File: src/rtl/hazard_forward_unit_if.sv
// hazard_forward_unit_if
//   Bundles the pipeline-side signals of the hazard/forwarding unit.
//   master : pipeline control (drives register-stage fields, reads controls)
//   slave  : hazard_forward_unit
//   Inputs to the unit : ex_mem_*, mem_wb_*, id_ex_*, if_id_*, mc_issue, mc_rd, flush
//   Outputs of the unit: fwd_sel, stall, id_ex_bubble, mc_busy, mc_done, mc_done_rd
interface hazard_forward_unit_if #(
    parameter int NUM_SRC = 2,
    parameter int REG_AW  = 5
);
    logic                      ex_mem_regwrite;
    logic [REG_AW-1:0]         ex_mem_rd;
    logic                      mem_wb_regwrite;
    logic [REG_AW-1:0]         mem_wb_rd;
    logic [NUM_SRC*REG_AW-1:0] id_ex_rs;
    logic                      id_ex_memread;
    logic [REG_AW-1:0]         id_ex_rd;
    logic [NUM_SRC*REG_AW-1:0] if_id_rs;
    logic [NUM_SRC-1:0]        if_id_rs_used;
    logic                      if_id_is_mc;
    logic                      mc_issue;
    logic [REG_AW-1:0]         mc_rd;
    logic                      flush;

    logic [NUM_SRC*2-1:0]      fwd_sel;
    logic                      stall;
    logic                      id_ex_bubble;
    logic                      mc_busy;
    logic                      mc_done;
    logic [REG_AW-1:0]         mc_done_rd;

    modport master (
        output ex_mem_regwrite, ex_mem_rd, mem_wb_regwrite, mem_wb_rd,
               id_ex_rs, id_ex_memread, id_ex_rd,
               if_id_rs, if_id_rs_used, if_id_is_mc,
               mc_issue, mc_rd, flush,
        input  fwd_sel, stall, id_ex_bubble, mc_busy, mc_done, mc_done_rd
    );

    modport slave (
        input  ex_mem_regwrite, ex_mem_rd, mem_wb_regwrite, mem_wb_rd,
               id_ex_rs, id_ex_memread, id_ex_rd,
               if_id_rs, if_id_rs_used, if_id_is_mc,
               mc_issue, mc_rd, flush,
        output fwd_sel, stall, id_ex_bubble, mc_busy, mc_done, mc_done_rd
    );
endinterface

File: src/rtl/hazard_forward_unit.sv
// hazard_forward_unit
//   EX-stage operand forwarding, load-use detection and a single-entry
//   scoreboard for a fixed-latency multi-cycle unit (issue at T -> done at
//   T+MC_LAT). Produces the IF/ID hold and ID/EX bubble controls.
//   Ports:
//     clk, rst   clock, asynchronous active-high reset
//     bus        hazard_forward_unit_if.slave (pipeline fields and controls)
//     stall_cnt  32-bit saturating count of stall cycles (HFU_STALL_CNT_EN only)
//   Build option: define HFU_STALL_CNT_EN to add the stall_cnt output.
//
//   state | meaning
//   IDLE  | multi-cycle unit free, no pending destination
//   BUSY  | op in flight; cnt counts down to 0, cnt==0 is the result cycle
module hazard_forward_unit #(
    parameter int NUM_SRC = 2,
    parameter int REG_AW  = 5,
    parameter int MC_LAT  = 4
) (
    input  logic                  clk,
    input  logic                  rst,
    hazard_forward_unit_if.slave  bus
`ifdef HFU_STALL_CNT_EN
    ,
    output logic [31:0]           stall_cnt
`endif
);

    localparam int CW = (MC_LAT > 1) ? $clog2(MC_LAT) : 1;

    typedef enum logic {IDLE, BUSY} state_t;

    state_t            state;
    logic [CW-1:0]     cnt;
    logic [REG_AW-1:0] pend_rd;
    logic              mc_busy_q;
    logic              mc_done_q;

    logic [NUM_SRC*2-1:0] fwd_c;
    logic                 hazard;
    logic                 mc_active;
    logic                 lu_hit;
    logic                 raw_hit;

    // Forwarding: youngest producer (EX/MEM) wins over MEM/WB.
    always_comb begin
        logic [REG_AW-1:0] rs;
        fwd_c = '0;
        rs    = '0;
        for (int i = 0; i < NUM_SRC; i++) begin
            rs = bus.id_ex_rs[i*REG_AW +: REG_AW];
            if (bus.ex_mem_regwrite && (bus.ex_mem_rd != '0) && (bus.ex_mem_rd == rs))
                fwd_c[i*2 +: 2] = 2'b10;
            else if (bus.mem_wb_regwrite && (bus.mem_wb_rd != '0) && (bus.mem_wb_rd == rs))
                fwd_c[i*2 +: 2] = 2'b01;
            else
                fwd_c[i*2 +: 2] = 2'b00;
        end
    end

    // The result cycle (cnt==0) is not treated as occupied: the consumer picks
    // the value up through MEM/WB forwarding and a new op may issue.
    assign mc_active = (state == BUSY) && (cnt != '0);

    always_comb begin
        logic [REG_AW-1:0] rs;
        lu_hit  = 1'b0;
        raw_hit = 1'b0;
        rs      = '0;
        for (int i = 0; i < NUM_SRC; i++) begin
            rs = bus.if_id_rs[i*REG_AW +: REG_AW];
            if (bus.if_id_rs_used[i]) begin
                if (rs == bus.id_ex_rd) lu_hit  = 1'b1;
                if (rs == pend_rd)      raw_hit = 1'b1;
            end
        end
    end

    assign hazard = (bus.id_ex_memread && (bus.id_ex_rd != '0) && lu_hit)
                  || (mc_active && (pend_rd != '0) && raw_hit)
                  || (mc_active && bus.if_id_is_mc);

    always_ff @(posedge clk or posedge rst) begin
        if (rst) begin
            state     <= IDLE;
            cnt       <= '0;
            pend_rd   <= '0;
            mc_busy_q <= 1'b0;
            mc_done_q <= 1'b0;
        end else begin
            case (state)
                IDLE: begin
                    if (bus.mc_issue) begin
                        state     <= BUSY;
                        cnt       <= CW'(MC_LAT - 1);
                        pend_rd   <= bus.mc_rd;
                        mc_busy_q <= 1'b1;
                        mc_done_q <= 1'b0;
                    end
                end
                BUSY: begin
                    if (cnt != '0) begin
                        // Issues here are blocked upstream by the structural stall.
                        cnt       <= cnt - CW'(1);
                        mc_done_q <= (cnt == CW'(1));
                    end else if (bus.mc_issue) begin
                        cnt       <= CW'(MC_LAT - 1);
                        pend_rd   <= bus.mc_rd;
                        mc_busy_q <= 1'b1;
                        mc_done_q <= 1'b0;
                    end else begin
                        state     <= IDLE;
                        mc_busy_q <= 1'b0;
                        mc_done_q <= 1'b0;
                    end
                end
                default: begin
                    state     <= IDLE;
                    mc_busy_q <= 1'b0;
                    mc_done_q <= 1'b0;
                end
            endcase
        end
    end

    assign bus.fwd_sel      = fwd_c;
    assign bus.stall        = hazard && !bus.flush;
    assign bus.id_ex_bubble = hazard || bus.flush;
    assign bus.mc_busy      = mc_busy_q;
    assign bus.mc_done      = mc_done_q;
    assign bus.mc_done_rd   = pend_rd;

`ifdef HFU_STALL_CNT_EN
    always_ff @(posedge clk or posedge rst) begin
        if (rst)
            stall_cnt <= '0;
        else if (bus.stall && (stall_cnt != 32'hFFFF_FFFF))
            stall_cnt <= stall_cnt + 32'd1;
    end
`endif

endmodule

File: src/flat_wrapper.sv
// flat-port wrapper written by rule: the top's interface ports become plain ports
module hazard_forward_unit_flat 
#(
    parameter int NUM_SRC = 2,
    parameter int REG_AW  = 5,
    parameter int MC_LAT  = 4
)
  (clk, rst, bus_ex_mem_regwrite, bus_ex_mem_rd, bus_mem_wb_regwrite, bus_mem_wb_rd, bus_id_ex_rs, bus_id_ex_memread, bus_id_ex_rd, bus_if_id_rs, bus_if_id_rs_used, bus_if_id_is_mc, bus_mc_issue, bus_mc_rd, bus_flush, bus_fwd_sel, bus_stall, bus_id_ex_bubble, bus_mc_busy, bus_mc_done, bus_mc_done_rd);
  hazard_forward_unit_if #(.NUM_SRC(NUM_SRC), .REG_AW(REG_AW)) bus_i ();
  input  logic clk;
  input  logic rst;
  input wire logic [$bits(bus_i.ex_mem_regwrite)-1:0] bus_ex_mem_regwrite;
  input wire logic [$bits(bus_i.ex_mem_rd)-1:0] bus_ex_mem_rd;
  input wire logic [$bits(bus_i.mem_wb_regwrite)-1:0] bus_mem_wb_regwrite;
  input wire logic [$bits(bus_i.mem_wb_rd)-1:0] bus_mem_wb_rd;
  input wire logic [$bits(bus_i.id_ex_rs)-1:0] bus_id_ex_rs;
  input wire logic [$bits(bus_i.id_ex_memread)-1:0] bus_id_ex_memread;
  input wire logic [$bits(bus_i.id_ex_rd)-1:0] bus_id_ex_rd;
  input wire logic [$bits(bus_i.if_id_rs)-1:0] bus_if_id_rs;
  input wire logic [$bits(bus_i.if_id_rs_used)-1:0] bus_if_id_rs_used;
  input wire logic [$bits(bus_i.if_id_is_mc)-1:0] bus_if_id_is_mc;
  input wire logic [$bits(bus_i.mc_issue)-1:0] bus_mc_issue;
  input wire logic [$bits(bus_i.mc_rd)-1:0] bus_mc_rd;
  input wire logic [$bits(bus_i.flush)-1:0] bus_flush;
  output wire logic [$bits(bus_i.fwd_sel)-1:0] bus_fwd_sel;
  output wire logic [$bits(bus_i.stall)-1:0] bus_stall;
  output wire logic [$bits(bus_i.id_ex_bubble)-1:0] bus_id_ex_bubble;
  output wire logic [$bits(bus_i.mc_busy)-1:0] bus_mc_busy;
  output wire logic [$bits(bus_i.mc_done)-1:0] bus_mc_done;
  output wire logic [$bits(bus_i.mc_done_rd)-1:0] bus_mc_done_rd;
  assign bus_i.ex_mem_regwrite = bus_ex_mem_regwrite;
  assign bus_i.ex_mem_rd = bus_ex_mem_rd;
  assign bus_i.mem_wb_regwrite = bus_mem_wb_regwrite;
  assign bus_i.mem_wb_rd = bus_mem_wb_rd;
  assign bus_i.id_ex_rs = bus_id_ex_rs;
  assign bus_i.id_ex_memread = bus_id_ex_memread;
  assign bus_i.id_ex_rd = bus_id_ex_rd;
  assign bus_i.if_id_rs = bus_if_id_rs;
  assign bus_i.if_id_rs_used = bus_if_id_rs_used;
  assign bus_i.if_id_is_mc = bus_if_id_is_mc;
  assign bus_i.mc_issue = bus_mc_issue;
  assign bus_i.mc_rd = bus_mc_rd;
  assign bus_i.flush = bus_flush;
  assign bus_fwd_sel = bus_i.fwd_sel;
  assign bus_stall = bus_i.stall;
  assign bus_id_ex_bubble = bus_i.id_ex_bubble;
  assign bus_mc_busy = bus_i.mc_busy;
  assign bus_mc_done = bus_i.mc_done;
  assign bus_mc_done_rd = bus_i.mc_done_rd;
  hazard_forward_unit #(.NUM_SRC(NUM_SRC), .REG_AW(REG_AW), .MC_LAT(MC_LAT)) u_core (.clk(clk), .rst(rst), .bus(bus_i));
endmodule
File: config.mk
export PLATFORM = asap7
export DESIGN_NAME = hazard_forward_unit_flat
export DESIGN_NICKNAME = d
export VERILOG_FILES = /design/src/rtl/hazard_forward_unit_if.sv /design/src/rtl/hazard_forward_unit.sv /design/src/flat_wrapper.sv
export SDC_FILE = /design/constraint.sdc
export NUM_CORES = 1
export LEC_CHECK = 0
export BUFFER_PORTS_ARGS = -buffer_cell BUFx2_ASAP7_75t_R
export CORE_ASPECT_RATIO = 0.5
export CORE_UTILIZATION = 43
export CORNER = WC
export DETAILED_ROUTE_END_ITERATION = 7
export GPL_TIMING_DRIVEN = 1
export PLACE_DENSITY = 0.84
export SLEW_MARGIN = 30
export SYNTH_ARGS = -nofsm -noshare
export SYNTH_HDL_FRONTEND = slang
export SYNTH_SLANG_ARGS = --single-unit
export TNS_END_PERCENT = 10
File: constraint.sdc
# times in ps, capacitances in fF
create_clock -name clk -period 460 [get_ports clk]
set_input_delay 115 -clock clk [delete_from_list [all_inputs] [get_ports clk]]
set_output_delay 115 -clock clk [all_outputs]
set_load 3 [all_outputs]
# Yosys cells after proc, flatten, opt, wreduce, memory -nomap -nowiden
# Cells that the tools add are included.
[totals] input_bits=50 out_inout_bits=13 ff_bits=10 word_cells=68
[op_classes] n_reduce_logical=23 eq_ne=11 muxes=27 bitwise_logic=1 n_addsub=1
[ops] cell="$eq 5x5->1" n=8
[ops] cell="$reduce_bool 5->1" n=4
[ops] cell="$mux 1" n=16
[ops] cell="$logic_and 1x1->1" n=13
[ops] cell="$mux 5" n=2
[ops] cell="$pmux 5 s2" n=1
[ops] cell="$mux 2" n=4
[ops] cell="$pmux 1 s2" n=3
[ops] cell="$ne 2x2->1 const B" n=2
[ops] cell="$pmux 2 s2" n=1
[ops] cell="$logic_or 1x1->1" n=3
[ops] cell="$eq 2x1->1 const B" n=1
[ops] cell="$reduce_and 2->1" n=1
[ops] cell="$reduce_bool 2->1" n=1
[ops] cell="$sub 2x1->2 const B" n=1
[ops] cell="$logic_not 1->1" n=1
[ops] cell="$not 1->1" n=1

# Longest topological paths before layout
# Gate-level depths: netlist of the first run.
[logic_depth] ltp_word=9 depth_mapped=5 depth_no_buf=5

# Least setup slack after synthesis of the first run
# OpenSTA, ideal clock, no wires.
[synth_timing] path_type="flip-flop to output port" from="reg u_core.pend_rd[4], in the netlist u_core.bus.mc_done_rd[4]" to="out bus_id_ex_bubble" n_path_buf=0 arrival_time_ps=355.1 path_stages_with_launch=6 required_time_ps=345.0 path_slack_ps=-10.1 cell_sequence="DFFASRHQNx1 > OA22x2 > AND5x1 > OA211x2 > OA211x2 > OR3x1"
[synth_between] elab_chain_len=9 elab_cells_between_ends=12 cone_classes="eq/ne (2); mux (4); reduce/logical (6)"
[synth_lines] element="start, declared" line_no="hazard_forward_unit.sv:34" source="logic [REG_AW-1:0] pend_rd;"
[synth_lines] element="start signal, assigned" line_no="hazard_forward_unit.sv:95" source="pend_rd <= bus.mc_rd;"
[synth_lines] element="start signal, assigned" line_no="hazard_forward_unit.sv:107" source="pend_rd <= bus.mc_rd;"
[synth_lines] element="$eq 5x5->1" line_no="hazard_forward_unit.sv:73" source="if (rs == pend_rd) raw_hit = 1'b1;"
[synth_lines] element="$mux 1" line_no="hazard_forward_unit.sv:73"
[synth_lines] element="$mux 1" line_no="hazard_forward_unit.sv:71" source="if (bus.if_id_rs_used[i]) begin"
[synth_lines] element="$mux 1" line_no="hazard_forward_unit.sv:73"
[synth_lines] element="$mux 1" line_no="hazard_forward_unit.sv:71"
[synth_lines] element="$logic_and 1x1->1 (*)" line_no="hazard_forward_unit.sv:79" source="|| (mc_active && (pend_rd != '0) && raw_hit)"
[synth_lines] element="$logic_or 1x1->1 (*)" line_no="hazard_forward_unit.sv:79"
[synth_lines] element="$logic_or 1x1->1 (*)" line_no="hazard_forward_unit.sv:80" source="|| (mc_active && bus.if_id_is_mc);"
[synth_lines] element="$logic_or 1x1->1 (*)" line_no="hazard_forward_unit.sv:127" source="assign bus.id_ex_bubble = hazard || bus.flush;"
[synth_lines] element="end, declared" line_no="flat_wrapper.sv:27" source="output wire logic [$bits(bus_i.id_ex_bubble)-1:0] bus_id_ex_bubble;"
# Mark *: on every way between the ends. The rest lies on a longest branch, timed or not.

# Worst setup path after layout of the first run
[layout_timing] from="reg u_core.pend_rd[2], in the netlist u_core.bus.mc_done_rd[2]" to="out bus_id_ex_bubble"
# The elaborated chain is that of the path after synthesis.

==> results.txt, run 1 <==
Delay-heaviest family, CP - flip-flops
M4 GRT Util - 1.951%
Die width - 10.66 um
Clock network fraction of design power - 7.2%
Slowest stage delay, CP - 109 ps
Synth Register Bits - 10
Simple-gate share of the synthesized area - 15.66%
Sw Ratio - 37.55%
Proportion of power drawn by flip-flops and latches - 27.6%
Top-area cell type share of the netlist area - 29.86%
Most used DFF post-synth - DFFASRHQNx1
P_sw - 0.06042 mW
# setup viols final - 2
Multi-input logic area - 11.42 um^2
Via count - 1452
Inst Count DP - 226
Root buffer cell - BUFx2
Area delta synth->final - 41.99%
Critical Path AT - 429 ps
Ys async rst share - 100.0%
Num CTS Buffers - 3
Critical path class - flip-flop to output pin
CP Launch Type - flip-flop
H-tree depth - 1
Die Area - 67.43 um^2
P_int - 0.1002 mW
IO Pins - 63
DP HPWL - 347.9 um
Status - finished, violations left
Drt total wl - 391 um
P_leak - 236.3 nW
Post-DRT Antenna Nets - 0
Setup crit end - bus_id_ex_bubble
DRC violations left - 0
Fin nets - 253
Clk buf depth - 2
Number of clock sinks - 10
Distinct cells, synth - 22
Core footprint - 34.77 um^2
Final Non-Filler Cells - 231
Final min period - 544.3 ps
Worst path most repeated cell - OA211x2
Initial DRC count - 17
Reg-to-reg critical path endpoint - u_core.bus.mc_done_rd[4]
Crit path from - u_core.bus.mc_done_rd[2]
Largest family of logic cells by synthesized area - XOR/XNOR gates
Compound-Gate Fraction of Synth Area - 17.38%
Placed Area - 22.41 um^2
Failing checks - setup timing
WL per Instance - 1.693 um
Fmax - 1837 MHz
Final GP Congestion - 0.5106
Top cell type by total area after synthesis - XNOR2x2
Hold Path Class - primary input to asynchronous set/reset pin
Combinational Power Share - 65.3%
FP Rows - 15
CP cell instances - XOR2x2 > AND5x1 > OA211x2 > OA211x2 > OR3x1 > BUFx3
Clk slew on worst S/H paths - 28 ps
M2 Use GR - 14.48%
Worst skew pair latency - 56 ps
MaxCap Viol Count - 0
Ant diodes - 0
Slew headroom - 60.16%
Fin Hold WS - 84.18 ps
First-pass GRT wire length - 619 um
Worst Max-Slew Pin Slew - 127.5 ps
Pre-CTS setup slack - -59.59 ps
Pwr/cell area - 7034 nW/um^2
Gr usage total - 7.121%
Fraction of final layout cells sized beyond drive strength 1 - 64.68%
IO buf count - 62
Util after Layout - 65.79%
Worst setup margin - -84.33 ps
Setup TNS - -167.4 ps
Chip height - 6.328 um
Slowest stage cell on the critical path - DFFASRHQNx1
Reg area - 3.791 um^2
Cells after synthesis - 118
RSZ-0062 raised after global routing - yes
Vias in the first global route - 1461
Drt first pass iters - 4
Top cells by area, synth - XNOR2x2 30%, DFFASRHQNx1 24%, XOR2x2 8.0%
Count leader, synth - XNOR2x2
Final Cycle Share - 118.3%
Final Hold Vio Count - 0
Largest net degree at the start of global routing - 11
Top cells by count, synth - 30 x XNOR2x2, 13 x INVx1, 10 x DFFASRHQNx1
Overall power - 0.1609 mW
Syn avg cell area - 0.1365 um^2
VDD IR-drop max - 1.826 mV
XOR/XNOR Fraction of Synth Area - 37.83%
Critical-path maximum fanout - 3
Mapped Area - 16.11 um^2
# fillers - 186
Final Max Slew Viols - 0
Adder-Cell Fraction of Synth Area - 0%
CTS tree - done
Setup slack, reg-to-reg - 109 ps
Reg-to-reg critical path startpoint - u_core.cnt[1]
Yosys Warn Count - 1
Sequential fraction of the synthesis area - 23.53%
Post-DR vias/cell - 6.286
CP Data Required Time - 345 ps
Layout Skew - 2.779 ps
Final instance area - 22.88 um^2
Hold_buf cts - 0
Buffers and inverters on the worst path - 1
Initial Utilization - 46.33%
Worst Setup End Kind - output pin
Busiest grt layer - M2
M3 Usage GRT - 13.31%
Worst path depth - 6
Total gr overflow - 0
Register-to-Register Path Depth - 4
power groups by stage:
stage	clock network, mW	registers [mW]	logic [mW]
after global routing	0.0125	0.0452	0.110
after detailed placement	0	0.0454	0.101
final	0.0115	0.0444	0.105
after global placement	0	0.0453	0.0995
after floorplan	0	0.0471	0.0714
after CTS	0.0116	0.0449	0.103
repair_timing:
action	in CTS	in global routing
pin swaps	5	6
gates resized for setup	3	0
setup endpoints to repair	2	2
setup buffers	1	1
gates cloned	0	0
cell families after synthesis:
| family | Yosys count |
|---|---|
| buf+inv | 17 |
| flops | 10 |
| other cells | 1 |
| compound gates | 26 |
| xor+xnor | 38 |
| simple gates | 26 |
worst min-delay path by stage:
stage	end	cells past startpoint
floorplan	u_core.bus.mc_busy	2
global placement	u_core.bus.mc_busy	2
detailed placement	u_core.bus.mc_busy	2
CTS	u_core.cnt[0]	2
global route	u_core.cnt[0]	2
finish	u_core.cnt[0]	2
cell type report:
cell class                 instances  share of cell area, %
tap                               30                  3.824
tie                               10                  1.912
multi-input combinational         90                  49.90
inverter                          13                  2.486
sequential                        10                  16.57
clock buffer                       3                 0.9560
timing repair buffer              75                  24.35
sequential cells by signal, summed over array words and instances, names as in the netlist:
| signal | count |
|---|---|
| u_core.state | 1 |
| u_core.bus.mc_busy | 1 |
| u_core.cnt | 2 |
| u_core.bus.mc_done_rd | 5 |
| u_core.bus.mc_done | 1 |
per-layer routing:
| layer | routed length, um | vias up |
|---|---|---|
| M1 | - | 563 |
| M2 | 141 | 753 |
| M3 | 171 | 98 |
| M4 | 33 | 38 |
| M5 | 45 | 0 |
| M6 | 0 | 0 |
| M7 | 0 | - |
worst reg2reg max path: cells and delay by family, from the launching register on:
kind                   cells  stage delay, ps
and+or+nand+nor            1              61
buffers and inverters      1              50
AOI/OAI and AO/OA          2             112
DFF                        1             101
cell usage in the layout (no fill, tap or decap), drive strengths merged, types with 4 or more instances in the layout:
| cell type | netlist | final |
|---|---|---|
| DFFASRHQN | 10 | 10 |
| INV | 13 | 13 |
| AND4 | 5 | 5 |
| XNOR2 | 30 | 30 |
| AND5 | 4 | 4 |
| NAND2 | 6 | 6 |
| BUF | 4 | 78 |
| XOR2 | 8 | 8 |
| AO21 | 7 | 7 |
| TIEHI | 1 | 10 |
| OA21 | 8 | 8 |
Note: power is estimated with default switching activity, not from simulation.
==> inputs of run 2 (changes only) <==
- REMOVE_ABC_BUFFERS: default -> 1
==> run 2 against run 1 <==
The flow still finishes with violations (setup timing). Wire length decreased by 1.3%. Die area is the same. Clock-buffer cell count grew 1. Critical path type unchanged.
==> results.txt, run 2 (synthesized netlist as in run 1, its figures left out) <==
P_leak - 243.6 nW (was 236.3 nW)
IO buf count - 62 (unchanged)
M2 Use GR - 13.68% (was 14.48%)
Final Hold Vio Count - 0 (unchanged)
Most common cell after layout, fill and taps aside - BUFx2 (unchanged)
Critical-path maximum fanout - 3 (unchanged)
Vias in the first global route - 1557 (was 1461)
Worst setup margin - -82.46 ps (was -84.33 ps)
CP Launch Type - flip-flop (unchanged)
M3 Usage GRT - 14.57% (was 13.31%)
Clk buf depth - 2 (unchanged)
Max FFs per register - 5 (unchanged)
Delay-heaviest family, CP - flip-flops (unchanged)
Fraction of final layout cells sized beyond drive strength 1 - 65.37% (was 64.68%)
Area delta synth->final - 44.61% (was 41.99%)
Die width - 10.66 um (unchanged)
Setup slack, reg-to-reg - 98 ps (was 109 ps)
Ant diodes - 0 (unchanged)
Slowest stage delay, CP - 105 ps (was 109 ps)
Post-DRT Antenna Nets - 0 (unchanged)
CP cell instances - BUFx3 > XOR2x2 > AND4x1 > AND3x1 > OA211x2 > OA21x2 > BUFx6f (was XOR2x2 > AND5x1 > OA211x2 > OA211x2 > OR3x1 > BUFx3)
Final Max Slew Viols - 0 (unchanged)
# fillers - 192 (was 186)
Placed Area - 22.64 um^2 (was 22.41 um^2)
Drt total wl - 386 um (was 391 um)
Drt first pass iters - 3 (was 4)
Fin nets - 256 (was 253)
WL per Instance - 1.643 um (was 1.693 um)
Final GP Congestion - 0.5391 (was 0.5106)
Num CTS Buffers - 3 (unchanged)
CTS tree - done (unchanged)
H-tree depth - 1 (unchanged)
VDD IR-drop max - 1.803 mV (was 1.826 mV)
First-pass GRT wire length - 636 um (was 619 um)
Layout Skew - 5.096 ps (was 2.779 ps)
Failing checks - setup timing (unchanged)
Hold Path Class - primary input to asynchronous set/reset pin (unchanged)
Final Cycle Share - 117.9% (was 118.3%)
Gr usage total - 7.273% (was 7.121%)
Critical Path AT - 427 ps (was 429 ps)
Setup crit end - bus_stall (was bus_id_ex_bubble)
Die Area - 67.43 um^2 (unchanged)
Slowest stage cell on the critical path - DFFASRHQNx1 (unchanged)
Fmax - 1843 MHz (was 1837 MHz)
Most frequent cells in the layout - 76 x BUFx2, 30 x XNOR2x2, 13 x INVx1, 10 x DFFASRHQNx1, 10 x TIEHIx1 (was 75 x BUFx2, 30 x XNOR2x2, 13 x INVx1, 10 x DFFASRHQNx1, 10 x TIEHIx1)
Worst Max-Slew Pin Slew - 132.8 ps (was 127.5 ps)
Pre-CTS setup slack - -63.14 ps (was -59.59 ps)
Worst Setup End Kind - output pin (unchanged)
Total gr overflow - 0 (unchanged)
Final min period - 542.5 ps (was 544.3 ps)
FP Rows - 15 (unchanged)
RSZ-0062 raised after global routing - yes (unchanged)
Multi-input logic area - 11.42 um^2 (unchanged)
Final instance area - 23.30 um^2 (was 22.88 um^2)
Hold_buf cts - 0 (unchanged)
Reg area - 3.791 um^2 (unchanged)
Largest net degree at the start of global routing - 11 (unchanged)
M4 GRT Util - 1.707% (was 1.951%)
Post-DR vias/cell - 6.115 (was 6.286)
Util after Layout - 67.00% (was 65.79%)
Setup TNS - -160.4 ps (was -167.4 ps)
Buffers and inverters on the worst path - 2 (was 1)
Initial Utilization - 46.33% (unchanged)
CP Data Required Time - 345 ps (about the same)
Pwr/cell area - 7268 nW/um^2 (was 7034 nW/um^2)
Reg-to-reg critical path startpoint - u_core.cnt[1] (unchanged)
DRC violations left - 0 (unchanged)
Critical path class - flip-flop to output pin (unchanged)
# setup viols final - 2 (unchanged)
WL M2 - 127 um (was 141 um)
Register-to-Register Path Depth - 4 (unchanged)
Root buffer cell - BUFx2 (unchanged)
Initial DRC count - 29 (was 17)
Core footprint - 34.77 um^2 (unchanged)
M4 wire len - 38 um (was 33 um)
Worst path depth - 7 (was 6)
Busiest grt layer - M3 (was M2)
MaxCap Viol Count - 0 (unchanged)
DP HPWL - 342.9 um (was 347.9 um)
Chip height - 6.328 um (unchanged)
IO Pins - 63 (unchanged)
Status - finished, violations left (unchanged)
Worst skew pair latency - 59 ps (was 56 ps)
Reg-to-reg critical path endpoint - u_core.bus.mc_done_rd[0] (was u_core.bus.mc_done_rd[4])
Via count - 1437 (was 1452)
Clk slew on worst S/H paths - 31 ps (was 28 ps)
Slew headroom - 58.49% (was 60.16%)
Number of clock sinks - 10 (unchanged)
WL M3 - 177 um (was 171 um)
Crit path from - u_core.bus.mc_done_rd[4] (was u_core.bus.mc_done_rd[2])
## run 2: cell count changes in the layout (fill, tap and decap cells not counted)
cell | previous run | this run
BUFx2 | 75 | 76
BUFx3 | 2 | 4
BUFx8 | 0 | 1
## run 2: routing by layer
layer | vias to the layer above | share of wire, %
M7 | - | 0
M6 | 0 | 0
M5 | 0 | 11
M4 | 39 | 9.8
M3 | 102 | 46
M2 | 726 | 33
M1 | 570 | -
## run 2: stage by stage
step / std cells / hold slack (ps) / power (mW)
after CTS: 235 / 83.80 / 0.1695
after global placement: 229 / 100.9 / 0.1465
after detailed placement: 229 / 98.55 / 0.1479
final: 235 / 82.87 / 0.1693
after global routing: 235 / 84.35 / 0.1760
after floorplan: 123 / 94.73 / 0.1159
## run 2: layout make-up
class / instances / area share (%)
clock buffers: 4 / 1.690
inverters: 13 / 2.441
multi-input cells: 90 / 49.00
flip-flops and latches: 10 / 16.27
well taps: 30 / 3.755
tie cells: 10 / 1.877
repair buffers: 78 / 24.97
## run 2: worst reg2reg max path: stages, from the launching register on
cell and delay [ps]:
DFFASRHQNx1 104, BUFx2 51, AO21x1 66, NAND2x1 64, OA21x2 48
## run 2: power breakdown
| group | internal (mW) | switching, mW | leakage (nW) |
|---|---|---|---|
| clock | 0.0109 | 0.00682 | 6.13 |
| sequential | 0.0355 | 0.00850 | 25.7 |
| combinational | 0.0612 | 0.0462 | 212 |
## run 2: timing repair
item / in CTS / in global routing
pin swaps: 9 / 3
setup buffers: 2 / 0
hold endpoints to repair: 0 / 0
gates resized for setup: 5 / 0
endpoints found under the setup margin: 2 / 3
## run 2: worst min-delay path by stage
stage                       start                        to  slack, ps  cells after the start
3_5_place_dp   u_core.bus.mc_busy        u_core.bus.mc_busy         99                      2
4_1_cts                       rst             u_core.cnt[0]         84                      2
2_1_floorplan  u_core.bus.mc_busy        u_core.bus.mc_busy         95                      2
5_1_grt                       rst  u_core.bus.mc_done_rd[3]         84                      2
3_3_place_gp   u_core.bus.mc_busy        u_core.bus.mc_busy        101                      2
6_report                      rst             u_core.cnt[1]         83                      2
